`config.mk`:
```
export PLATFORM = asap7
export DESIGN_NAME = aead_stream_sequencer
export DESIGN_NICKNAME = d
export VERILOG_FILES = /design/src/rtl/aead_pkg.sv /design/src/rtl/aead_beat_reg.sv /design/src/rtl/aead_stream_sequencer.sv
export SDC_FILE = /design/constraint.sdc
export NUM_CORES = 2
export LEC_CHECK = 0
export BUFFER_PORTS_ARGS = -buffer_cell BUFx2_ASAP7_75t_R
export CORE_UTILIZATION = 52
export CORNER = BC
export DETAILED_ROUTE_END_ITERATION = 10
export PLACE_DENSITY_LB_ADDON = 0.3
export SYNTH_ARGS = -nofsm -noshare
export SYNTH_HDL_FRONTEND = slang
export SYNTH_SLANG_ARGS = --single-unit
```
`constraint.sdc`:
```
# times in ps, capacitances in fF
create_clock -name clk -period 1440 [get_ports clk]
set_input_delay 72 -clock clk [delete_from_list [all_inputs] [get_ports clk]]
set_output_delay 72 -clock clk [all_outputs]
set_load 5 [all_outputs]
```
`src/rtl/aead_pkg.sv`:
```
// Shared state encoding, algorithm selectors and helpers for the AEAD stream sequencer.
package aead_pkg;

    typedef enum logic [2:0] {
        ST_IDLE,
        ST_AAD,
        ST_PLD,
        ST_LEN,
        ST_TAG
    } aead_state_t;

    localparam logic ALGO_CHACHA = 1'b1;
    localparam logic ALGO_GCM    = 1'b0;

    localparam int DATA_W = 128;
    localparam int KEEP_W = 16;

    // Number of valid bytes in a beat, from its byte-enable mask.
    function automatic logic [4:0] keep_bytes(input logic [KEEP_W-1:0] keep);
        logic [4:0] n;
        n = '0;
        for (int i = 0; i < KEEP_W; i++) begin
            n = n + {4'b0000, keep[i]};
        end
        return n;
    endfunction

endpackage

```
`src/rtl/aead_beat_reg.sv`:
```
// One-entry valid/ready holding register for a data+keep beat heading to the cipher core.
module aead_beat_reg
    import aead_pkg::*;
(
    input  logic              clk,
    input  logic              rst,
    input  logic              in_valid,
    output logic              in_ready,
    input  logic [DATA_W-1:0] in_data,
    input  logic [KEEP_W-1:0] in_keep,
    output logic              out_valid,
    input  logic              out_ready,
    output logic [DATA_W-1:0] out_data,
    output logic [KEEP_W-1:0] out_keep
);

    // A new beat may replace the held one in the same cycle it drains downstream.
    assign in_ready = !out_valid || out_ready;

    always_ff @(posedge clk or posedge rst) begin
        if (rst) begin
            out_valid <= 1'b0;
            out_data  <= '0;
            out_keep  <= '0;
        end else if (in_valid && in_ready) begin
            out_valid <= 1'b1;
            out_data  <= in_data;
            out_keep  <= in_keep;
        end else if (out_ready) begin
            out_valid <= 1'b0;
        end
    end

endmodule

```
`src/rtl/aead_stream_sequencer.sv`:
```
// Splits one AEAD message into AAD / payload beats for the core, then emits the
// length block and combines the core's pre-tag with the tag mask.
module aead_stream_sequencer
    import aead_pkg::*;
(
    input  logic         clk,
    input  logic         rst,
    input  logic         start,
    input  logic         algo_sel,
    input  logic         in_valid,
    output logic         in_ready,
    input  logic [127:0] in_data,
    input  logic [15:0]  in_keep,
    input  logic         in_is_pld,
    input  logic         in_last,
    output logic         aad_valid,
    output logic [127:0] aad_data,
    output logic [15:0]  aad_keep,
    input  logic         aad_ready,
    output logic         pld_valid,
    output logic [127:0] pld_data,
    output logic [15:0]  pld_keep,
    input  logic         pld_ready,
    output logic         len_valid,
    output logic [127:0] len_block,
    input  logic         len_ready,
    input  logic [127:0] tag_pre_xor,
    input  logic         tag_pre_xor_valid,
    input  logic [127:0] tagmask,
    input  logic         tagmask_valid,
    output logic [127:0] tag_out,
    output logic         tag_valid,
    output logic         busy,
    output logic         err
);

    aead_state_t  state, state_next;
    logic         algo_q;
    logic         last_seen;
    logic [63:0]  aad_bytes, pld_bytes;
    logic [127:0] pre_q, mask_q;
    logic         pre_ok, mask_ok;
    logic         aad_push, pld_push, aad_in_ready, pld_in_ready;
    logic         is_term, accept, tag_fire;

    assign is_term  = in_is_pld && in_last && (in_keep == '0);
    assign accept   = in_valid && in_ready;
    assign tag_fire = (state == ST_TAG) && pre_ok && mask_ok;

    always_ff @(posedge clk or posedge rst) begin
        if (rst) begin
            state <= ST_IDLE;
        end else begin
            state <= state_next;
        end
    end

    // LEN waits until both holding registers have drained into the core.
    always_comb begin
        state_next = state;
        unique case (state)
            ST_IDLE: if (start) state_next = ST_AAD;
            ST_AAD:  if (accept && in_is_pld) state_next = ST_PLD;
            ST_PLD:  if (last_seen && !aad_valid && !pld_valid) state_next = ST_LEN;
            ST_LEN:  if (len_ready) state_next = ST_TAG;
            ST_TAG:  if (tag_fire) state_next = ST_IDLE;
            default: state_next = ST_IDLE;
        endcase
    end

    // Terminators and misplaced AAD beats are always consumable; real beats need room.
    always_comb begin
        in_ready  = 1'b0;
        busy      = (state != ST_IDLE);
        len_valid = (state == ST_LEN);
        unique case (state)
            ST_AAD:  in_ready = in_is_pld ? (is_term || pld_in_ready) : aad_in_ready;
            ST_PLD:  in_ready = !last_seen && (!in_is_pld || is_term || pld_in_ready);
            default: in_ready = 1'b0;
        endcase
        aad_push = accept && (state == ST_AAD) && !in_is_pld;
        pld_push = accept && in_is_pld && !is_term;
    end

    always_ff @(posedge clk or posedge rst) begin
        if (rst) begin
            algo_q    <= ALGO_GCM;
            aad_bytes <= '0;
            pld_bytes <= '0;
            last_seen <= 1'b0;
            err       <= 1'b0;
        end else if (state == ST_IDLE && start) begin
            algo_q    <= algo_sel;
            aad_bytes <= '0;
            pld_bytes <= '0;
            last_seen <= 1'b0;
            err       <= 1'b0;
        end else if (accept) begin
            if (!in_is_pld) begin
                if (state == ST_PLD) begin
                    err <= 1'b1;
                end else begin
                    aad_bytes <= aad_bytes + 64'(keep_bytes(in_keep));
                end
            end else begin
                pld_bytes <= pld_bytes + 64'(keep_bytes(in_keep));
                if (in_last) begin
                    last_seen <= 1'b1;
                end
            end
        end
    end

    // Pre-tag and mask arrive independently; each is captured once per message.
    always_ff @(posedge clk or posedge rst) begin
        if (rst) begin
            pre_q     <= '0;
            mask_q    <= '0;
            pre_ok    <= 1'b0;
            mask_ok   <= 1'b0;
            tag_out   <= '0;
            tag_valid <= 1'b0;
        end else begin
            tag_valid <= 1'b0;
            if (state == ST_IDLE && start) begin
                pre_ok  <= 1'b0;
                mask_ok <= 1'b0;
                tag_out <= '0;
            end else if (tag_fire) begin
                tag_out   <= (algo_q == ALGO_CHACHA) ? (pre_q + mask_q) : (pre_q ^ mask_q);
                tag_valid <= 1'b1;
                pre_ok    <= 1'b0;
                mask_ok   <= 1'b0;
            end else if (state == ST_TAG) begin
                if (tag_pre_xor_valid && !pre_ok) begin
                    pre_q  <= tag_pre_xor;
                    pre_ok <= 1'b1;
                end
                if (tagmask_valid && !mask_ok) begin
                    mask_q  <= tagmask;
                    mask_ok <= 1'b1;
                end
            end
        end
    end

    assign len_block = (algo_q == ALGO_CHACHA) ? {pld_bytes, aad_bytes}
                                               : {aad_bytes << 3, pld_bytes << 3};

    aead_beat_reg u_aad_reg (
        .clk       (clk),
        .rst       (rst),
        .in_valid  (aad_push),
        .in_ready  (aad_in_ready),
        .in_data   (in_data),
        .in_keep   (in_keep),
        .out_valid (aad_valid),
        .out_ready (aad_ready),
        .out_data  (aad_data),
        .out_keep  (aad_keep)
    );

    aead_beat_reg u_pld_reg (
        .clk       (clk),
        .rst       (rst),
        .in_valid  (pld_push),
        .in_ready  (pld_in_ready),
        .in_data   (in_data),
        .in_keep   (in_keep),
        .out_valid (pld_valid),
        .out_ready (pld_ready),
        .out_data  (pld_data),
        .out_keep  (pld_keep)
    );

endmodule

```
-- Word-level counts from Yosys, hierarchy flattened
Cells that the tools add are included.
- $add $sub $neg: 18
- equal/unequal tests: 11
- mux-type cells: 41
- bitwise logic cells: 3
- reductions and logical operators: 51
- operators by type and width (operator ; count):
    $mux W128 ; 4
    $mux W64 ; 7
    $add A128 B128 Y128 ; 1
    $add A64 B5 Y64 ; 2
    $xor A128 B128 Y128 ; 1
    $add A5 B1 Y5 ; 11
    $mux W1 ; 23
    $logic_and A1 B1 Y1 ; 17
    $logic_not A16 Y1 ; 1
    $mux W3 ; 5
    $pmux W3 S5 ; 1
    $reduce_bool A2 Y1 ; 7
    $reduce_bool A3 Y1 ; 4
    $reduce_and A3 Y1 ; 3
    $ne A2 B2 Y1 const B ; 4
    $reduce_and A4 Y1 ; 2
    $logic_not A1 Y1 ; 7
    $eq A3 B2 Y1 const B ; 2
    $ne A2 B1 Y1 const B ; 3
    $reduce_and A2 Y1 ; 3
    $add A4 B1 Y5 ; 1
    $logic_or A1 B1 Y1 ; 5
    $reduce_and A5 Y1 ; 1
    $add A3 B1 Y4 ; 1
    7 further kinds ; 8
- flip-flop bits (word level): 811
- input bits: 412
- output and inout port bits: 551

-- Logic depth before layout (Yosys ltp)
- depth in word-level cells: 20
- depth in mapped cells: 23
- gate-level depth less buffers: 22

-- By module
From an unflattened synthesis, not the netlist that was laid out.
- cell total of the unflattened synthesis: 5179
- area, all modules: 724.130 µm²
- modules (own cells, without submodules) (module ; instances ; cells each ; area an instance (µm²) ; sequential area each (µm²)):
    aead_stream_sequencer ; 1 ; 3947 ; 539.431 ; 197.501
    aead_beat_reg ; 2 ; 616 ; 92.350 ; 54.967

-- Least setup slack after synthesis
No wires, ideal clock.
- path type: input-to-reg
- start point: input port in_keep[7]
- end point: register aad_bytes[57]
- setup time: 14.6 ps
- arrival time: 695.6 ps
- required time: 1425.4 ps
- setup slack: 729.9 ps
- stages: 23
- buffers on the path: 1
- path through: FAx1 > FAx1 > INVx1 > FAx1 > INVx1 > FAx1 > NAND2x1 > INVx1 > FAx1 > INVx1 > FAx1 > INVx1 > FAx1 > OR2x2 > OA211x2 > AO21x1 > OR5x1 > OR3x1 > BUFx6f > OR4x1 > OR5x1 > XOR2x2 > AND2x4
- longest elaborated chain between the ends: 14
- RTL lines (element ; line ; RTL):
    from (decl) ; aead_stream_sequencer.sv:13 ; input logic [15:0] in_keep,
    $add A5 B1 Y5 (9 in series) ; aead_pkg.sv:23 ; n = n + {4'b0000, keep[i]};
    $add A64 B5 Y64 ; aead_stream_sequencer.sv:103 ; aad_bytes <= aad_bytes + 64'(keep_bytes(in_keep));
    $mux W64 ; aead_stream_sequencer.sv:100 ; if (state == ST_PLD) begin
    $mux W64 ; aead_stream_sequencer.sv:99 ; if (!in_is_pld) begin
    $mux W64 ; aead_stream_sequencer.sv:98 ; end else if (accept) begin
    $mux W64 ; aead_stream_sequencer.sv:92 ; end else if (state == ST_IDLE && start) begin
    to (signal assigned) ; aead_stream_sequencer.sv:103 ;
    to (decl) ; aead_stream_sequencer.sv:40 ; logic [63:0] aad_bytes, pld_bytes;
Parallel ways exist; a longest one is shown, timed or not. The select of a mux whose other input is x is not followed.
A chain may end at the register's enable or synchronous reset.

-- Final worst setup path
- start point: input port in_keep[9]
- end point: register aad_bytes[57]
- longest elaborated chain between the ends: 12
- RTL lines (element ; line):
    $add A5 B1 Y5 (7 in series) ; aead_pkg.sv:23
    $add A64 B5 Y64 ; aead_stream_sequencer.sv:103
    $mux W64 ; aead_stream_sequencer.sv:100
    $mux W64 ; aead_stream_sequencer.sv:99
    $mux W64 ; aead_stream_sequencer.sv:98
    $mux W64 ; aead_stream_sequencer.sv:92
Parallel ways exist; a longest one is shown, timed or not. The select of a mux whose other input is x is not followed.

==> impl_metrics.py <==
metrics = {
    "layout": {
        "stdcell_area_sq_um": 866,
        "layout-drive-gt1-share": 0.433,
        "nNetsFinal": 7526,
        "final_cell_mix": "BUFx2, DFFASRHQNx1, TIEHIx1, OA21x2, INVx1",
        "layout.cells.non_filler": 7474,
        "diodes": 0,
        "ff_latch_area_sq_um": 307,
        "syn_to_final_growth_pct": 20.0,
        "multi_input_area_sq_um": 367,
        "final_common_cell": "BUFx2",
        "fillCellCount": 6941,
    },
    "worst_setup_path": {
        "critPathSlowestCell": "OR5x1",
        "worstPathRequired_ps": 1503,
        "crit_path_end_kind": "flip-flop",
        "critPathMostFrequentCell": "FAx1",
        "cp-start-kind": "primary input",
        "critical_path_buf_inv_count": 6,
        "path_max_fanout": 9,
        "path_class": "primary input to flip-flop",
        "crit_arrival_ps": 789,
        "cp_slowest_stage_delay_ps": 54,
        "worstPathCellList": "BUFx2, FAx1, FAx1, INVx1, FAx1, INVx1, FAx1, NAND2x1, INVx1, FAx1, INVx1, FAx1, INVx1, FAx1, OR2x2, OA211x2, AO21x1, OR5x1, OR3x1, OR4x1, OR5x1, XOR2x2, AND2x4",
        "crit_family": "adder cells",
    },
    "timing": {
        "fin_tns_setup_ps": 0,
        "rsz0062_at_grt": "false",
        "slew_viol_final": 99,
        "finalSetupViolations": 0,
        "fin_crit_ps": 726,
        "worst_clock_skew_ps": 11.4,
        "finalCritPeriodShare": 0.504,
        "slew_headroom": -0.101,
        "finalHoldViolCount": 0,
        "tightest_slew_ps": 352,
        "max_freq_mhz": 1380,
    },
    "detailed_routing": {
        "drtPass1Iterations": 4,
        "m4_length_microns": 3860,
        "m2Wirelength_microns": 6420,
        "drc_errors": 0,
        "drt_iter0_markers": 1629,
        "finalWirelength_microns": 21300,
        "via_count": 58195,
        "antenna_left": 0,
        "wl_m3_microns": 9900,
        "viasPerCell": 7.79,
        "avgRoutedWirePerCell_microns": 2.84,
    },
    "die": {
        "dieArea_sq_mm": 0.00154,
        "start_util": 0.524,
        "core_area_sq_mm": 0.00138,
        "die_h_microns": 39.3,
        "io-pin-count": 963,
        "die_x_microns": 39.3,
        "fp-row-count": 137,
    },
    "placed_design": {
        "placed_area_sq_um": 818,
        "place_inst": 7013,
        "port_buffers": 962,
        "place_congestion": 0.639,
        "hpwlAfterDp_microns": 16300,
    },
    "power": {
        "pwr-share-comb": 0.644,
        "seqPwrFrac": 0.247,
        "p_sw_mw": 2.59,
        "p_sw_frac": 0.435,
        "clkPwrFrac": 0.109,
        "p_leak_nw": 461,
        "powerDensity_mw_per_mm2": 6870,
        "internal-power_mw": 3.36,
        "ir_worst_vdd_mv": 2.99,
    },
    "worst_hold_path": {
        "hold_path.class": "primary input to flip-flop",
    },
    "clock_tree": {
        "clk_pin_slew_ps": 15,
        "cts_tree": "done",
        "ctsHtreeMaxLevel": 2,
        "postCtsSetupBuffers": 0,
        "insertion_delay_ps": 84,
        "cts.sinks": 811,
        "cts_resized": 0,
        "cts_buffer_depth": 3,
        "cts_hold_buf": 382,
        "root_buffer": "BUFx8",
        "numCtsBuffers": 44,
    },
    "yosys": {
        "synth-seq-cells": 811,
        "synth_flop_cell": "DFFASRHQNx1",
        "synth_area_sq_um": 722,
        "async_reset_ff_frac": 1.00,
        "synthDistinctLibCells": 43,
        "seq_area_frac_synth": 0.426,
        "syn_inst": 5179,
        "syn_avg_cell_area_sq_um": 0.139,
        "yosys_warnings": 1,
    },
    "global_routing": {
        "grt_pass1_vias": 50350,
        "grt_overflow": 0,
        "grt.total_usage": 0.159,
        "grt_first_pass_wirelength_microns": 30600,
        "grt_max_degree": 161,
    },
    "outcome": {
        "failed_checks": "max-slew violations",
        "status": "complete, but fails checks",
    },
    "flow_run": {
        "max_cap_violations": 0,
    },
}
## per-layer routing
metal / part of all wire / GRT usage / vias up
M7: 0 / 0 / -
M6: 0.00042 / 0 / 2
M5: 0.050 / 0.0425 / 18
M4: 0.18 / 0.0706 / 742
M3: 0.47 / 0.313 / 5401
M2: 0.30 / 0.363 / 31743
M1: - / - / 20289
## cells in the mapped netlist, types with 16 or more instances
master	number	area [sq um]
AND4x1	67	6.84
INVx1	578	25.3
OR4x1	43	4.39
AO221x1	16	2.33
XNOR2x2	98	15.7
OR3x1	249	21.8
AOI21x1	44	5.13
XOR2x2	198	31.8
MAJx2	139	18.2
NOR2x1	70	6.12
OAI22x1	21	3.06
DFFASRHQNx1	811	307
AND3x1	151	13.2
OR5x1	21	2.45
AO32x1	25	2.92
AO21x1	321	28.1
NAND2x1	563	49.3
AND2x2	183	16.0
OR2x2	180	15.7
BUFx2	301	21.9
OAI21x1	129	15.0
OA21x2	758	77.4
AO22x1	97	12.7
OA211x2	31	3.62
## through the flow
stage | utilization | power, mW | hold slack [ps] | setup WS (ps)
2_1_floorplan | - | 4.62 | 37.0 | 584
3_3_place_gp | 0.595 | 5.21 | 38.0 | 650
3_5_place_dp | 0.595 | 5.24 | 38.6 | 642
4_1_cts | 0.629 | 5.90 | 0.00788 | 728
5_1_grt | 0.629 | 6.09 | 0.477 | 698
6_report | 0.629 | 5.95 | 6.23 | 714
## cells by family after synthesis
logic type / Yosys count / synth area share
AND/OR/NAND/NOR: 1542 / 0.191
AO/OA/AOI/OAI: 1488 / 0.221
buffers and inverters: 887 / 0.0665
flip-flops: 811 / 0.426
XOR/XNOR: 296 / 0.0658
adder cells (fa/ha/maj): 154 / 0.0295
other: 1 / 0.0000606
## final timing paths
check	depth (start not counted)	slack, ps	startpoint	to
hold / removal	2	6	tagmask[121]	mask_q[121]
max in group asynchronous	6	1021	rst	aad_bytes[36]
setup reg to reg	9	861	state[2]	tag_out[122]
hold reg to reg	1	39	u_pld_reg.out_valid	u_pld_reg.out_valid
setup / recovery	23	714	in_keep[9]	aad_bytes[57]
min in group asynchronous	2	10	rst	mask_q[39]
## power groups by stage
| stage | clock network (mW) | logic [mW] | registers (mW) |
|---|---|---|---|
| 2_1_floorplan | 0 | 3.19 | 1.43 |
| 3_3_place_gp | 0 | 3.74 | 1.48 |
| 3_5_place_dp | 0 | 3.75 | 1.48 |
| 4_1_cts | 0.648 | 3.79 | 1.46 |
| 5_1_grt | 0.670 | 3.94 | 1.48 |
| 6_report | 0.648 | 3.83 | 1.47 |
## area by class of cell
| type | instances | share of cell area |
|---|---|---|
| inverter | 580 | 0.0295 |
| sequential | 811 | 0.355 |
| clock buffer | 60 | 0.0186 |
| tap | 343 | 0.0116 |
| clock inverter | 18 | 0.00371 |
| timing repair buffer | 1371 | 0.117 |
| tie | 811 | 0.0410 |
| multi-input combinational | 3480 | 0.424 |
## registers in the layout, summed over array words and instances (netlist names)
register,cells
aad_bytes,64
pld_bytes,64
state,3
mask_q,128
pre_q,128
last_seen,1
u_aad_reg.out_data,128
mask_ok,1
err,1
pre_ok,1
tag_valid,1
algo_q,1
u_pld_reg.out_valid,1
tag_out,128
u_pld_reg.out_keep,16
u_aad_reg.out_keep,16
u_aad_reg.out_valid,1
u_pld_reg.out_data,128
(Power assumes the default switching activity.)
